## src/rtl/pong_sound_ctrl.sv

```systemverilog
// Sound sequencer: turns one-clock game events into timed buzzer beeps.
// Beep length is counted in game_en ticks; the tone comes from the external square waves.
module pong_sound_ctrl #(
   parameter int CNT_W       = 8,
   parameter int PAD_TICKS   = 8,
   parameter int WALL_TICKS  = 4,
   parameter int SCORE_TICKS = 48,
   parameter int SCORE_SEG   = 8
) (
   input  logic       clk,
   input  logic       rst,
   input  logic       game_en,
   input  logic       pad_hit,
   input  logic       wall_hit,
   input  logic       score_evt,
   input  logic       pad_tone,
   input  logic       wall_tone,
   input  logic       mute,
   output logic       buzzer,
   output logic       busy,
   output logic [1:0] snd_id
);

   // Encoding doubles as priority and as the snd_id value.
   typedef enum logic [1:0] {
      IDLE  = 2'd0,
      WALL  = 2'd1,
      PAD   = 2'd2,
      SCORE = 2'd3
   } state_t;

   localparam logic [CNT_W-1:0] PAD_LD   = CNT_W'(PAD_TICKS);
   localparam logic [CNT_W-1:0] WALL_LD  = CNT_W'(WALL_TICKS);
   localparam logic [CNT_W-1:0] SCORE_LD = CNT_W'(SCORE_TICKS);
   localparam logic [CNT_W-1:0] SEG_LD   = CNT_W'(SCORE_SEG);
   localparam logic [CNT_W-1:0] ONE      = CNT_W'(1);

   state_t           r_state;
   logic [CNT_W-1:0] r_tickCnt;
   logic [CNT_W-1:0] r_segCnt;
   logic             r_segSel;
   logic             r_buzzer;
   logic             r_busy;
   logic [1:0]       r_sndId;

   state_t           w_evtState;
   logic             w_accept;
   logic [CNT_W-1:0] w_loadVal;
   logic             w_toneMux;

   always_comb begin
      w_evtState = IDLE;
      if (score_evt)
         w_evtState = SCORE;
      else if (pad_hit)
         w_evtState = PAD;
      else if (wall_hit)
         w_evtState = WALL;
   end

   // Equal priority is accepted too, so a repeated event restarts its sound.
   assign w_accept = (w_evtState != IDLE) && (w_evtState >= r_state);

   always_comb begin
      w_loadVal = '0;
      case (w_evtState)
         WALL:    w_loadVal = WALL_LD;
         PAD:     w_loadVal = PAD_LD;
         SCORE:   w_loadVal = SCORE_LD;
         default: w_loadVal = '0;
      endcase
   end

   always_comb begin
      w_toneMux = 1'b0;
      case (r_state)
         WALL:    w_toneMux = wall_tone;
         PAD:     w_toneMux = pad_tone;
         SCORE:   w_toneMux = r_segSel ? pad_tone : wall_tone;
         default: w_toneMux = 1'b0;
      endcase
   end

   always_ff @(posedge clk) begin
      if (rst) begin
         r_state   <= IDLE;
         r_tickCnt <= '0;
         r_segCnt  <= '0;
         r_segSel  <= 1'b0;
         r_buzzer  <= 1'b0;
         r_busy    <= 1'b0;
         r_sndId   <= 2'd0;
      end else begin
         r_buzzer <= w_toneMux & ~mute;
         if (w_accept) begin
            r_state   <= w_evtState;
            r_tickCnt <= w_loadVal;
            r_busy    <= 1'b1;
            r_sndId   <= w_evtState;
            if (w_evtState == SCORE) begin
               r_segCnt <= SEG_LD;
               r_segSel <= 1'b0;
            end
         end else if (game_en && (r_state != IDLE)) begin
            if (r_tickCnt > ONE) begin
               r_tickCnt <= r_tickCnt - ONE;
               // Segment counter only advances while the jingle is still running.
               if (r_state == SCORE) begin
                  if (r_segCnt > ONE) begin
                     r_segCnt <= r_segCnt - ONE;
                  end else begin
                     r_segCnt <= SEG_LD;
                     r_segSel <= ~r_segSel;
                  end
               end
            end else begin
               r_state   <= IDLE;
               r_tickCnt <= '0;
               r_segCnt  <= '0;
               r_segSel  <= 1'b0;
               r_busy    <= 1'b0;
               r_sndId   <= 2'd0;
            end
         end
      end
   end

   assign buzzer = r_buzzer;
   assign busy   = r_busy;
   assign snd_id = r_sndId;

endmodule

```

## config.mk

```make
export PLATFORM = ihp-sg13g2
export DESIGN_NAME = pong_sound_ctrl
export DESIGN_NICKNAME = d
export VERILOG_FILES = /design/src/rtl/pong_sound_ctrl.sv
export SDC_FILE = /design/constraint.sdc
export NUM_CORES = 1
export LEC_CHECK = 0
export ABC_AREA = 1
export BUFFER_PORTS_ARGS = -buffer_cell sg13g2_buf_2
export CAP_MARGIN = 20
export CORE_MARGIN = 24
export CORE_UTILIZATION = 55
export DETAILED_ROUTE_END_ITERATION = 16
export PLACE_DENSITY = 0.77
export REMOVE_ABC_BUFFERS = 1
export SETUP_SLACK_MARGIN = 0.05
export SYNTH_ARGS = -nofsm -noshare
export SYNTH_HDL_FRONTEND = slang
export SYNTH_SLANG_ARGS = --single-unit
```

## constraint.sdc

```tcl
create_clock -name clk -period 2.64 [get_ports clk]
set_clock_uncertainty 0.15 [all_clocks]
set_input_delay 0.528 -clock clk [delete_from_list [all_inputs] [get_ports clk]]
set_output_delay 0.528 -clock clk [all_outputs]
set_load 0.01 [all_outputs]
```

### Word level (Yosys, flattened, before mapping)

Index checks and enable logic that the tools add are counted.

* bits in registers: 21
* logic and storage cells: 59
* output and inout bits: 4
* input bits: 9

* eq/ne operators: 10
* add/sub/neg operators: 2
* $lt $le $gt $ge: 3
* reductions and logical operators: 8
* bitwise logic cells: 3
* muxes and demuxes: 27

Operator list (number)
* $mux W8: 9
* $pmux W6 S3: 1
* $gt A8 B1 Y1 const B: 2
* $sub A8 B1 Y8 const B: 2
* $mux W1: 11
* $mux W2: 5
* $eq A2 B2 Y1 const B: 4
* $reduce_bool A2 Y1: 3
* $eq A2 B1 Y1 const B: 2
* $reduce_and A4 Y1: 1
* $ne A3 B2 Y1 const B: 1
* $ne A3 B3 Y1 const B: 1
* $pmux W1 S3: 1
* $reduce_and A3 Y1: 1
* $ge A2 B2 Y1: 1
* $logic_and A1 B1 Y1: 2
* $ne A2 B1 Y1 const B: 1
* $ne A2 B2 Y1 const B: 1
* $not A1 Y1: 2
* $reduce_and A2 Y1: 1
* $and A1 B1 Y1: 1

### Logic depth before layout (Yosys ltp)

Gate-level depths: netlist of the first run.

* depth after elaboration: 7
* depth in mapped cells: 10

### Worst setup path before layout of the first run

No wires, ideal clock.

* kind: input to register
* start point: input port wall_hit
* end point: register r_segCnt[5]
* required time: 2.364 ns
* setup slack: 1.129 ns
* cell stages on the path: 7
* data arrival time: 1.234 ns
* library setup time: 0.126 ns
* path buffers: 0
* cells stage by stage: nand2_1 nand3_1 nor2_2 nand2_2 nor2_1 nand2_1 a21oi_1

* longest elaborated chain between the ends: 7

Ends and longest elaborated chain
* start: declaration: line 14 `input logic wall_hit,`
* $mux W1 *: line 57 `else if (wall_hit)`
* $mux W2 *: line 55 `else if (pad_hit)`
* $mux W2 *: line 53 `if (score_evt)`
* $ge A2 B2 Y1 / $reduce_bool A2 Y1 (equally long branches): line 62 `assign w_accept = (w_evtState != IDLE) && (w_evtState >= r_state);`
* $logic_and A1 B1 Y1: line 62
* $ne A3 B2 Y1 (no source line), or another cell as far along
* $reduce_and A3 Y1 (no source line)
* end signal: assignment: line 110 `r_segCnt <= r_segCnt - ONE;`
* end: declaration: line 40 `logic [CNT_W-1:0] r_segCnt;`

Mark *: on every way between the ends. The rest lies on a longest branch, timed or not.
A chain may end at the register's enable or synchronous reset.

### Worst setup path after layout of the first run

* start point: input port wall_hit
* end point: register r_segCnt[1]

The elaborated chain is that of the path after synthesis.

==> flow_summary.toml, run 1 <==
[pwr]
power_frac_seq_pct = 67.2
clock_power_share_pct = 15.9
internal_power_uw = 540
comb_power_share_pct = 16.9
p_sw_share_pct = 22.5
p_per_area_nw_per_um2 = 275
vdd_ir_drop_max_uv = 1750
p_sw_uw = 157
p_leak_nw = 88.4

[global_route]
grt_pass1_vias = 1147
grt.total_usage_pct = 4.46
grt_pass1_wl_um = 6280
grt_start_max_net_pins = 9
grt_overflow = 0
antenna_found_initial = 0

[floorplan]
rows = 16
start_util_pct = 58.3
n_tap_cell = 0
core_area_um2 = 3830
die_w_um = 112
fp.dieH_um = 112
dieArea_um2 = 12500
io-pin-count = 13

[cts]
holdBufCountCts = 0
cts_buffer_depth = 2
clk_pin_slew_ns = 0.07
cts.repair.resized = 0
clk_latency_ns = 0.19
cts_root_buf = "buf_2"
cts_max_level = 2
clock-sinks = 21
cts_setup_buffers = 0
numCtsBuffers = 5
tritoncts = "done"

[hold_path]
hold_end = "r_segCnt[7]"
worstHoldStart = "r_segCnt[7]"
hold_class = "flop to flop"
hold_depth = 2

[drt]
drt_pre_antenna_iters = 4
routed_via_density = 5.48
vias = 1124
wl_per_cell_um = 18.0
initialDrtViolationCount = 46
route.detailed.drc = 0
wl_um = 3700
postRouteAntennaNets = 0

[placement]
place.gp.congestion = 0.468
hpwlAfterDp_um = 2940
portBuffers = 12
placedCellCount = 197

[timing]
tightest_slew_ns = 0.237
drv_fanout = 0
grt_setup_unrepaired = "false"
relSlewSlack_pct = 90.6
final-setup-viol-count = 0
period_minus_slack_ns = 1.67
fmax_mhz = 599
finalSetupTns_ns = 0
period_share_pct = 63.3
slew_violations = 0
hold_viol_final = 0

[yosys]
syn-mean-instance-area_um2 = 13.6
ys_types = 24
synthTopCellsByArea = "dfrbpq_1, nor2_1, nand2_1"
synth-seq-cells = 21
synth.top_cell.area_share_pct = 46.0
syn_area_um2 = 2240
syn-instance-count = 164
yosysMostFrequentCell = "nor2_1"
synthFlopType = "dfrbpq_1"
ys.warnings.count = 1
ys_top_cells_by_count = "nor2_1, nand2_1, dfrbpq_1"
yosysTopAreaCell = "dfrbpq_1"
ys_seq_area_share_pct = 46.0

[status]
status = "finished, final reports clean"

[critical_path]
critPathLaunchType = "input pin"
rr_worst_depth = 9
worst_r2r_startpoint = "snd_id[0]"
path_class = "input pin to flop"
endpoint_kind = "flop"
worstPathMaxFanout = 8
crit_arrival_ns = 1.58
required_ns = 2.55
reg2reg_to = "r_segCnt[1]"
r2r_slack_ns = 1.05

[final_layout]
diodes = 0
nets = 213
final_cells = 205
drive_gt1_share_pct = 11.2
syn_to_final_growth_pct = 13.6

[flow_run]
cap_viol_max_count = 0
## layout by cell type, fill, tap and decap left out, types with 3 or more instances in the layout
master,count
o21ai_1,9
nor2_1,31
a21oi_1,15
nand2_2,4
nor3_1,10
dfrbpq_1,21
nand3_1,9
tiehi,21
xor2_1,3
nand2_1,25
inv_1,20
buf_1,4
xnor2_1,3
buf_2,17
a22oi_1,3
## through the flow
stage	hold slack, ns	total power, mW	util, %	worst slack [ns]	cell area, µm²
floorplan	0.104	0.559	-	0.988	2340
global placement	0.118	0.589	64.7	0.853	2480
detailed placement	0.130	0.592	64.7	0.775	2480
CTS	0.149	0.699	66.3	0.987	2540
global route	0.168	0.730	66.3	0.862	2540
finish	0.147	0.698	66.3	0.970	2540
## per-layer routing
layer | up-vias | GRT usage [%] | wire length, µm | share of wire (%)
Metal5 | - | 0 | 0 | 0
Metal4 | 0 | 0.115 | 162 | 4.4
Metal1 | 608 | - | - | -
Metal2 | 490 | 11.6 | 1990 | 54
Metal3 | 26 | 6.72 | 1550 | 42
## cells by family after synthesis
| family | after synthesis | share of synthesized area [%] |
|---|---|---|
| XOR/XNOR | 6 | 3.90 |
| other | 1 | 0.325 |
| AO/OA/AOI/OAI | 29 | 12.4 |
| flip-flops | 21 | 46.0 |
| buffers and inverters | 20 | 5.93 |
| AND/OR/NAND/NOR | 87 | 31.4 |
## power groups by stage
stage | clock network, mW | registers, mW | logic (mW)
finish | 0.111 | 0.469 | 0.118
global placement | 0 | 0.476 | 0.113
global route | 0.127 | 0.470 | 0.133
detailed placement | 0 | 0.476 | 0.116
CTS | 0.114 | 0.468 | 0.117
floorplan | 0 | 0.473 | 0.0858
## worst max-delay path, cell delays in order
cell,delay (ns)
buf_2,0.07
nand2_1,0.07
nand3_1,0.23
nor3_1,0.13
nor2_1,0.12
buf_1,0.16
inv_1,0.13
nor2_1,0.06
nor3_1,0.09
## layout make-up
class,instances,area [µm²]
fill,208,1290
multi-input combinational,122,1070
clock buffer,5,45.4
clock inverter,3,16.3
timing repair buffer,16,138
tie,21,152
inverter,17,92.5
sequential,21,1030
## sequential cells by signal (all words and copies together), names as in the netlist
name       cells
snd_id         2
r_segCnt       8
r_segSel       1
buzzer         1
busy           1
r_tickCnt      8
## worst max path at each step
stage	to	from	slack, ns	cells past startpoint
finish	r_segCnt[1]	wall_hit	0.97	9
floorplan	r_segCnt[3]	wall_hit	0.99	7
CTS	r_segCnt[6]	wall_hit	0.99	9
global route	r_segCnt[1]	wall_hit	0.86	9
global placement	r_segCnt[6]	wall_hit	0.85	9
detailed placement	r_segCnt[6]	wall_hit	0.78	9
Power figures use the tool's default switching activity.
==> run 2, diff against run 1 <==
--- a/config.mk
+++ b/config.mk
@@ -9,9 +9,9 @@
 export BUFFER_PORTS_ARGS = -buffer_cell sg13g2_buf_2
 export CAP_MARGIN = 20
 export CORE_MARGIN = 24
-export CORE_UTILIZATION = 55
+export CORE_UTILIZATION = 52
 export DETAILED_ROUTE_END_ITERATION = 16
-export PLACE_DENSITY = 0.77
+export PLACE_DENSITY = 0.76
 export REMOVE_ABC_BUFFERS = 1
 export SETUP_SLACK_MARGIN = 0.05
 export SYNTH_ARGS = -nofsm -noshare
==> constraint.sdc (replaced) <==
create_clock -name clk -period 1.45 [get_ports clk]
set_clock_uncertainty 0.15 [all_clocks]
set_input_delay 0.29 -clock clk [delete_from_list [all_inputs] [get_ports clk]]
set_output_delay 0.29 -clock clk [all_outputs]
set_load 0.01 [all_outputs]
==> flow_summary.toml, run 2 (same netlist as run 1, synthesis figures left out) <==
[status]
status = "finished, final reports clean"

[final_layout]
drive_gt1_share_pct = 14.6
syn_to_final_growth_pct = 19.9
final_common_cell = "nor2_1"
final_core_util_pct = 67.9
diodes = 0
layout_common_cells = "nor2_1, nand2_1, tiehi"
nets = 227

[hold_path]
hold_depth = 2
worstHoldStart = "mute"
hold_end = "buzzer"
hold_class = "input pin to flop"

[cts]
cts_buffer_depth = 2
clk_latency_ns = 0.21
clock-sinks = 21
holdBufCountCts = 0
cts_root_buf = "buf_2"
cts_max_level = 2
tritoncts = "done"
numCtsBuffers = 5
clk_pin_slew_ns = 0.07

[drt]
vias = 1162
wl_um = 4040
postRouteAntennaNets = 0
route.detailed.drc = 0
initialDrtViolationCount = 82
drt_pre_antenna_iters = 4
routed_via_density = 5.31
wl_per_cell_um = 18.5

[global_route]
grt_start_max_net_pins = 9
grt.total_usage_pct = 4.72
antenna_found_initial = 0
grt_pass1_wl_um = 6750
grt_pass1_vias = 1180
grt_overflow = 0

[placement]
place.gp.congestion = 0.499
pre_cts_ws_ns = 0.0277
portBuffers = 12
hpwlAfterDp_um = 3170

[timing]
relSlewSlack_pct = 90.0
period_share_pct = 91.2
hold_viol_final = 0
drv_fanout = 0
period_minus_slack_ns = 1.32
tightest_slew_ns = 0.250
holdWs_ns = 0.0577
slew_violations = 0
grt_setup_unrepaired = "true"
final-setup-viol-count = 0
fmax_mhz = 756
setup_slack_ns = 0.127
finalSetupTns_ns = 0

[floorplan]
dieArea_um2 = 12900
fp.dieH_um = 114
rows = 16
io-pin-count = 13
core_area_um2 = 3950
n_tap_cell = 0
die_w_um = 114
start_util_pct = 56.6

[pwr]
p_sw_share_pct = 23.3
power_frac_seq_pct = 65.6
p_leak_nw = 87.6
clock_power_share_pct = 16.1
internal_power_uw = 999
p_sw_uw = 304
power_mw = 1.30
vdd_ir_drop_max_uv = 5430
p_per_area_nw_per_um2 = 486
comb_power_share_pct = 18.3

[critical_path]
reg2reg_to = "r_tickCnt[2]"
path_class = "flop to flop"
cp_cell_sequence = "nand2_2, nand2_2, nand3_1, nor2_2, buf_1, nand3_1, and2_1, a21oi_1"
worst_r2r_startpoint = "snd_id[0]"
cpPeakStageDelay_ns = 0.23
rr_worst_depth = 8
worstPathMaxFanout = 5
endpoint_kind = "flop"
r2r_slack_ns = 0.13
required_ns = 1.38
crit_arrival_ns = 1.25
slowest_stage = "dfrbpq_2"
critPathLaunchType = "flop"

[flow_run]
cap_viol_max_count = 0
## run 2: power groups by stage
stage / clock [mW] / combinational, mW / sequential, mW
2_1_floorplan: 0 / 0.156 / 0.862
3_3_place_gp: 0 / 0.216 / 0.866
3_5_place_dp: 0 / 0.222 / 0.867
4_1_cts: 0.215 / 0.223 / 0.852
5_1_grt: 0.235 / 0.271 / 0.857
6_report: 0.210 / 0.238 / 0.854
## run 2: worst max path at each step
stage                          from           end  slack, ns  depth (start not counted)
after floorplan            wall_hit   r_segCnt[3]       0.04                          7
after global placement      pad_hit  r_tickCnt[6]       0.07                          9
after detailed placement   wall_hit   r_segCnt[1]       0.03                          8
after CTS                 snd_id[1]   r_segCnt[5]       0.07                          8
after global routing      snd_id[1]   r_segCnt[5]       0.03                          8
final                     snd_id[0]  r_tickCnt[2]       0.13                          8
## run 2: area by class of cell
| cell class | count | area (µm²) |
|---|---|---|
| Fill cell | 216 | 1270 |
| Multi-Input combinational cell | 122 | 1080 |
| Sequential cell | 21 | 1030 |
| Timing Repair Buffer | 30 | 254 |
| Tie cell | 21 | 152 |
| Inverter | 17 | 96.2 |
| Clock buffer | 5 | 45.4 |
| Clock inverter | 3 | 16.3 |
## run 2: critical path, delay by kind of cell, from the launching register on
family	cells	cell delay (ns)
and+or+nand+nor	6	0.64
DFF	1	0.23
buffers and inverters	1	0.14
AOI/OAI and AO/OA	1	0.06
## run 2: what timing repair did
item,in CTS,in global routing
endpoints found under the setup margin,2,19
gates cloned,0,0
hold endpoints to repair,0,0
setup buffers,0,9
pin swaps,0,6
gates resized for setup,1,8
## run 2: metrics by stage
step	area (µm²)	instances
after floorplan	2340	181
after global placement	2520	202
after detailed placement	2520	202
after CTS	2590	210
after global routing	2680	219
final	2680	219
## run 2: per-layer routing
layer   wire, µm  track usage (%)  up-vias
Metal5         0                0        -
Metal4       121                0        0
Metal3      1900             7.63       24
Metal2      2020             11.7      500
Metal1         -                -      638
==> run 3, diff against run 2 <==
--- a/config.mk
+++ b/config.mk
@@ -6,8 +6,9 @@
 export NUM_CORES = 1
 export LEC_CHECK = 0
 export ABC_AREA = 1
-export BUFFER_PORTS_ARGS = -buffer_cell sg13g2_buf_2
+export BUFFER_PORTS_ARGS = -buffer_cell sg13g2_buf_1
 export CAP_MARGIN = 20
+export CORE_ASPECT_RATIO = 1.1
 export CORE_MARGIN = 24
 export CORE_UTILIZATION = 52
 export DETAILED_ROUTE_END_ITERATION = 16
==> flow_summary.toml, run 3 (same netlist as run 1, synthesis figures left out) <==
[status]
status = "finished, final reports clean"

[global_route]
grt_pass1_wl_um = 6220
grt_overflow = 0
grt_pass1_vias = 1086
grt.total_usage_pct = 4.29
antenna_found_initial = 0
grt_start_max_net_pins = 9

[final_layout]
nets = 229
fillers = 222
final_cells = 221
drive_gt1_share_pct = 9.05
diodes = 0
layout_common_cells = "nor2_1, buf_1, nand2_1"
syn_to_final_growth_pct = 19.0
final_core_util_pct = 66.3
final_common_cell = "nor2_1"

[critical_path]
endpoint_kind = "flop"
path_class = "flop to flop"
crit_arrival_ns = 1.26
reg2reg_to = "r_segCnt[5]"
required_ns = 1.38
worst_r2r_startpoint = "snd_id[0]"
worstPathMaxFanout = 7
critPathLaunchType = "flop"
r2r_slack_ns = 0.12
rr_worst_depth = 8

[timing]
drv_fanout = 0
hold_viol_final = 0
period_share_pct = 91.7
period_minus_slack_ns = 1.33
final-setup-viol-count = 0
grt_setup_unrepaired = "true"
tightest_slew_ns = 0.231
fmax_mhz = 752
relSlewSlack_pct = 90.8
slew_violations = 0
finalSetupTns_ns = 0

[placement]
place.gp.congestion = 0.458
placedCellCount = 204
hpwlAfterDp_um = 3000
portBuffers = 12

[cts]
holdBufCountCts = 0
cts_max_level = 2
clk_pin_slew_ns = 0.07
cts_buffer_depth = 2
clk_latency_ns = 0.21
clock-sinks = 21
numCtsBuffers = 5
cts_root_buf = "buf_2"
tritoncts = "done"

[floorplan]
core_area_um2 = 4010
dieArea_um2 = 12900
rows = 17
start_util_pct = 55.7
fp.dieH_um = 117
n_tap_cell = 0
die_w_um = 111
io-pin-count = 13

[pwr]
p_sw_uw = 301
p_sw_share_pct = 23.2
comb_power_share_pct = 18.2
vdd_ir_drop_max_uv = 3580
clock_power_share_pct = 16.1
power_mw = 1.30
p_per_area_nw_per_um2 = 488
power_frac_seq_pct = 65.7
internal_power_uw = 998
p_leak_nw = 91.4

[drt]
drt_pre_antenna_iters = 4
wl_um = 3900
postRouteAntennaNets = 0
vias = 1133
routed_via_density = 5.13
initialDrtViolationCount = 93
route.detailed.drc = 0
wl_per_cell_um = 17.7

[hold_path]
hold_depth = 2
hold_class = "input pin to flop"
hold_end = "buzzer"
worstHoldStart = "mute"

[flow_run]
cap_viol_max_count = 0
run 3: cell types whose count changed in the layout (fill, tap and decap cells not counted), sizes merged:
cell / before / now
buf: 35 / 37
run 3: how the worst max path moves through the flow:
stage | start | endpoint | slack (ns) | cells after the start
final | snd_id[0] | r_segCnt[5] | 0.12 | 8
after global routing | snd_id[0] | r_segCnt[0] | 0.03 | 8
after CTS | snd_id[1] | r_segCnt[5] | 0.07 | 8
after detailed placement | wall_hit | r_segCnt[5] | 0.03 | 8
after global placement | wall_hit | r_segCnt[5] | 0.08 | 8
after floorplan | wall_hit | r_segCnt[3] | 0.04 | 7
run 3: stage by stage:
stage	worst slack (ns)	cell area, µm²	hold WS [ns]
after global routing	0.0314	2660	0.0223
after global placement	0.0850	2510	0.117
after CTS	0.0737	2570	0.0460
final	0.121	2660	0.0527
after detailed placement	0.0304	2510	0.133
after floorplan	0.0355	2340	0.104
run 3: critical path, stage by stage (launching register included):
cell	delay, ns
dfrbpq_2	0.23
nand2_2	0.07
nand2_2	0.04
nand3_1	0.18
nor2_2	0.16
nand2_2	0.15
nor2_1	0.08
nand2_1	0.06
a21oi_1	0.08
run 3: layer usage:
metal	global-route usage, %	vias up	routed length, µm
Metal3	5.78	33	1390
Metal4	0	0	128
Metal1	-	641	-
Metal2	12.1	459	2380
Metal5	0	-	0
run 3: timing repair:
item | CTS | global route
setup endpoints to repair | 0 | 18
resized for setup | 0 | 8
setup buffers | 0 | 9
run 3: final cells by class:
cell class                      instances  area [µm²]  area share [%]
Clock buffer                            5        45.4            1.71
Multi-Input combinational cell        122        1080            40.7
Tie cell                               21         152            5.73
Sequential cell                        21        1030            38.8
Timing Repair Buffer                   32         238            8.94
Inverter                               17        94.3            3.55
Clock inverter                          3        16.3           0.614
run 3: power by group through the flow:
stage | Clock (mW) | Sequential (mW) | Combinational, mW
after floorplan | 0 | 0.862 | 0.156
final | 0.209 | 0.854 | 0.236
after detailed placement | 0 | 0.867 | 0.215
after global placement | 0 | 0.866 | 0.211
after global routing | 0.244 | 0.855 | 0.268
after CTS | 0.215 | 0.853 | 0.217
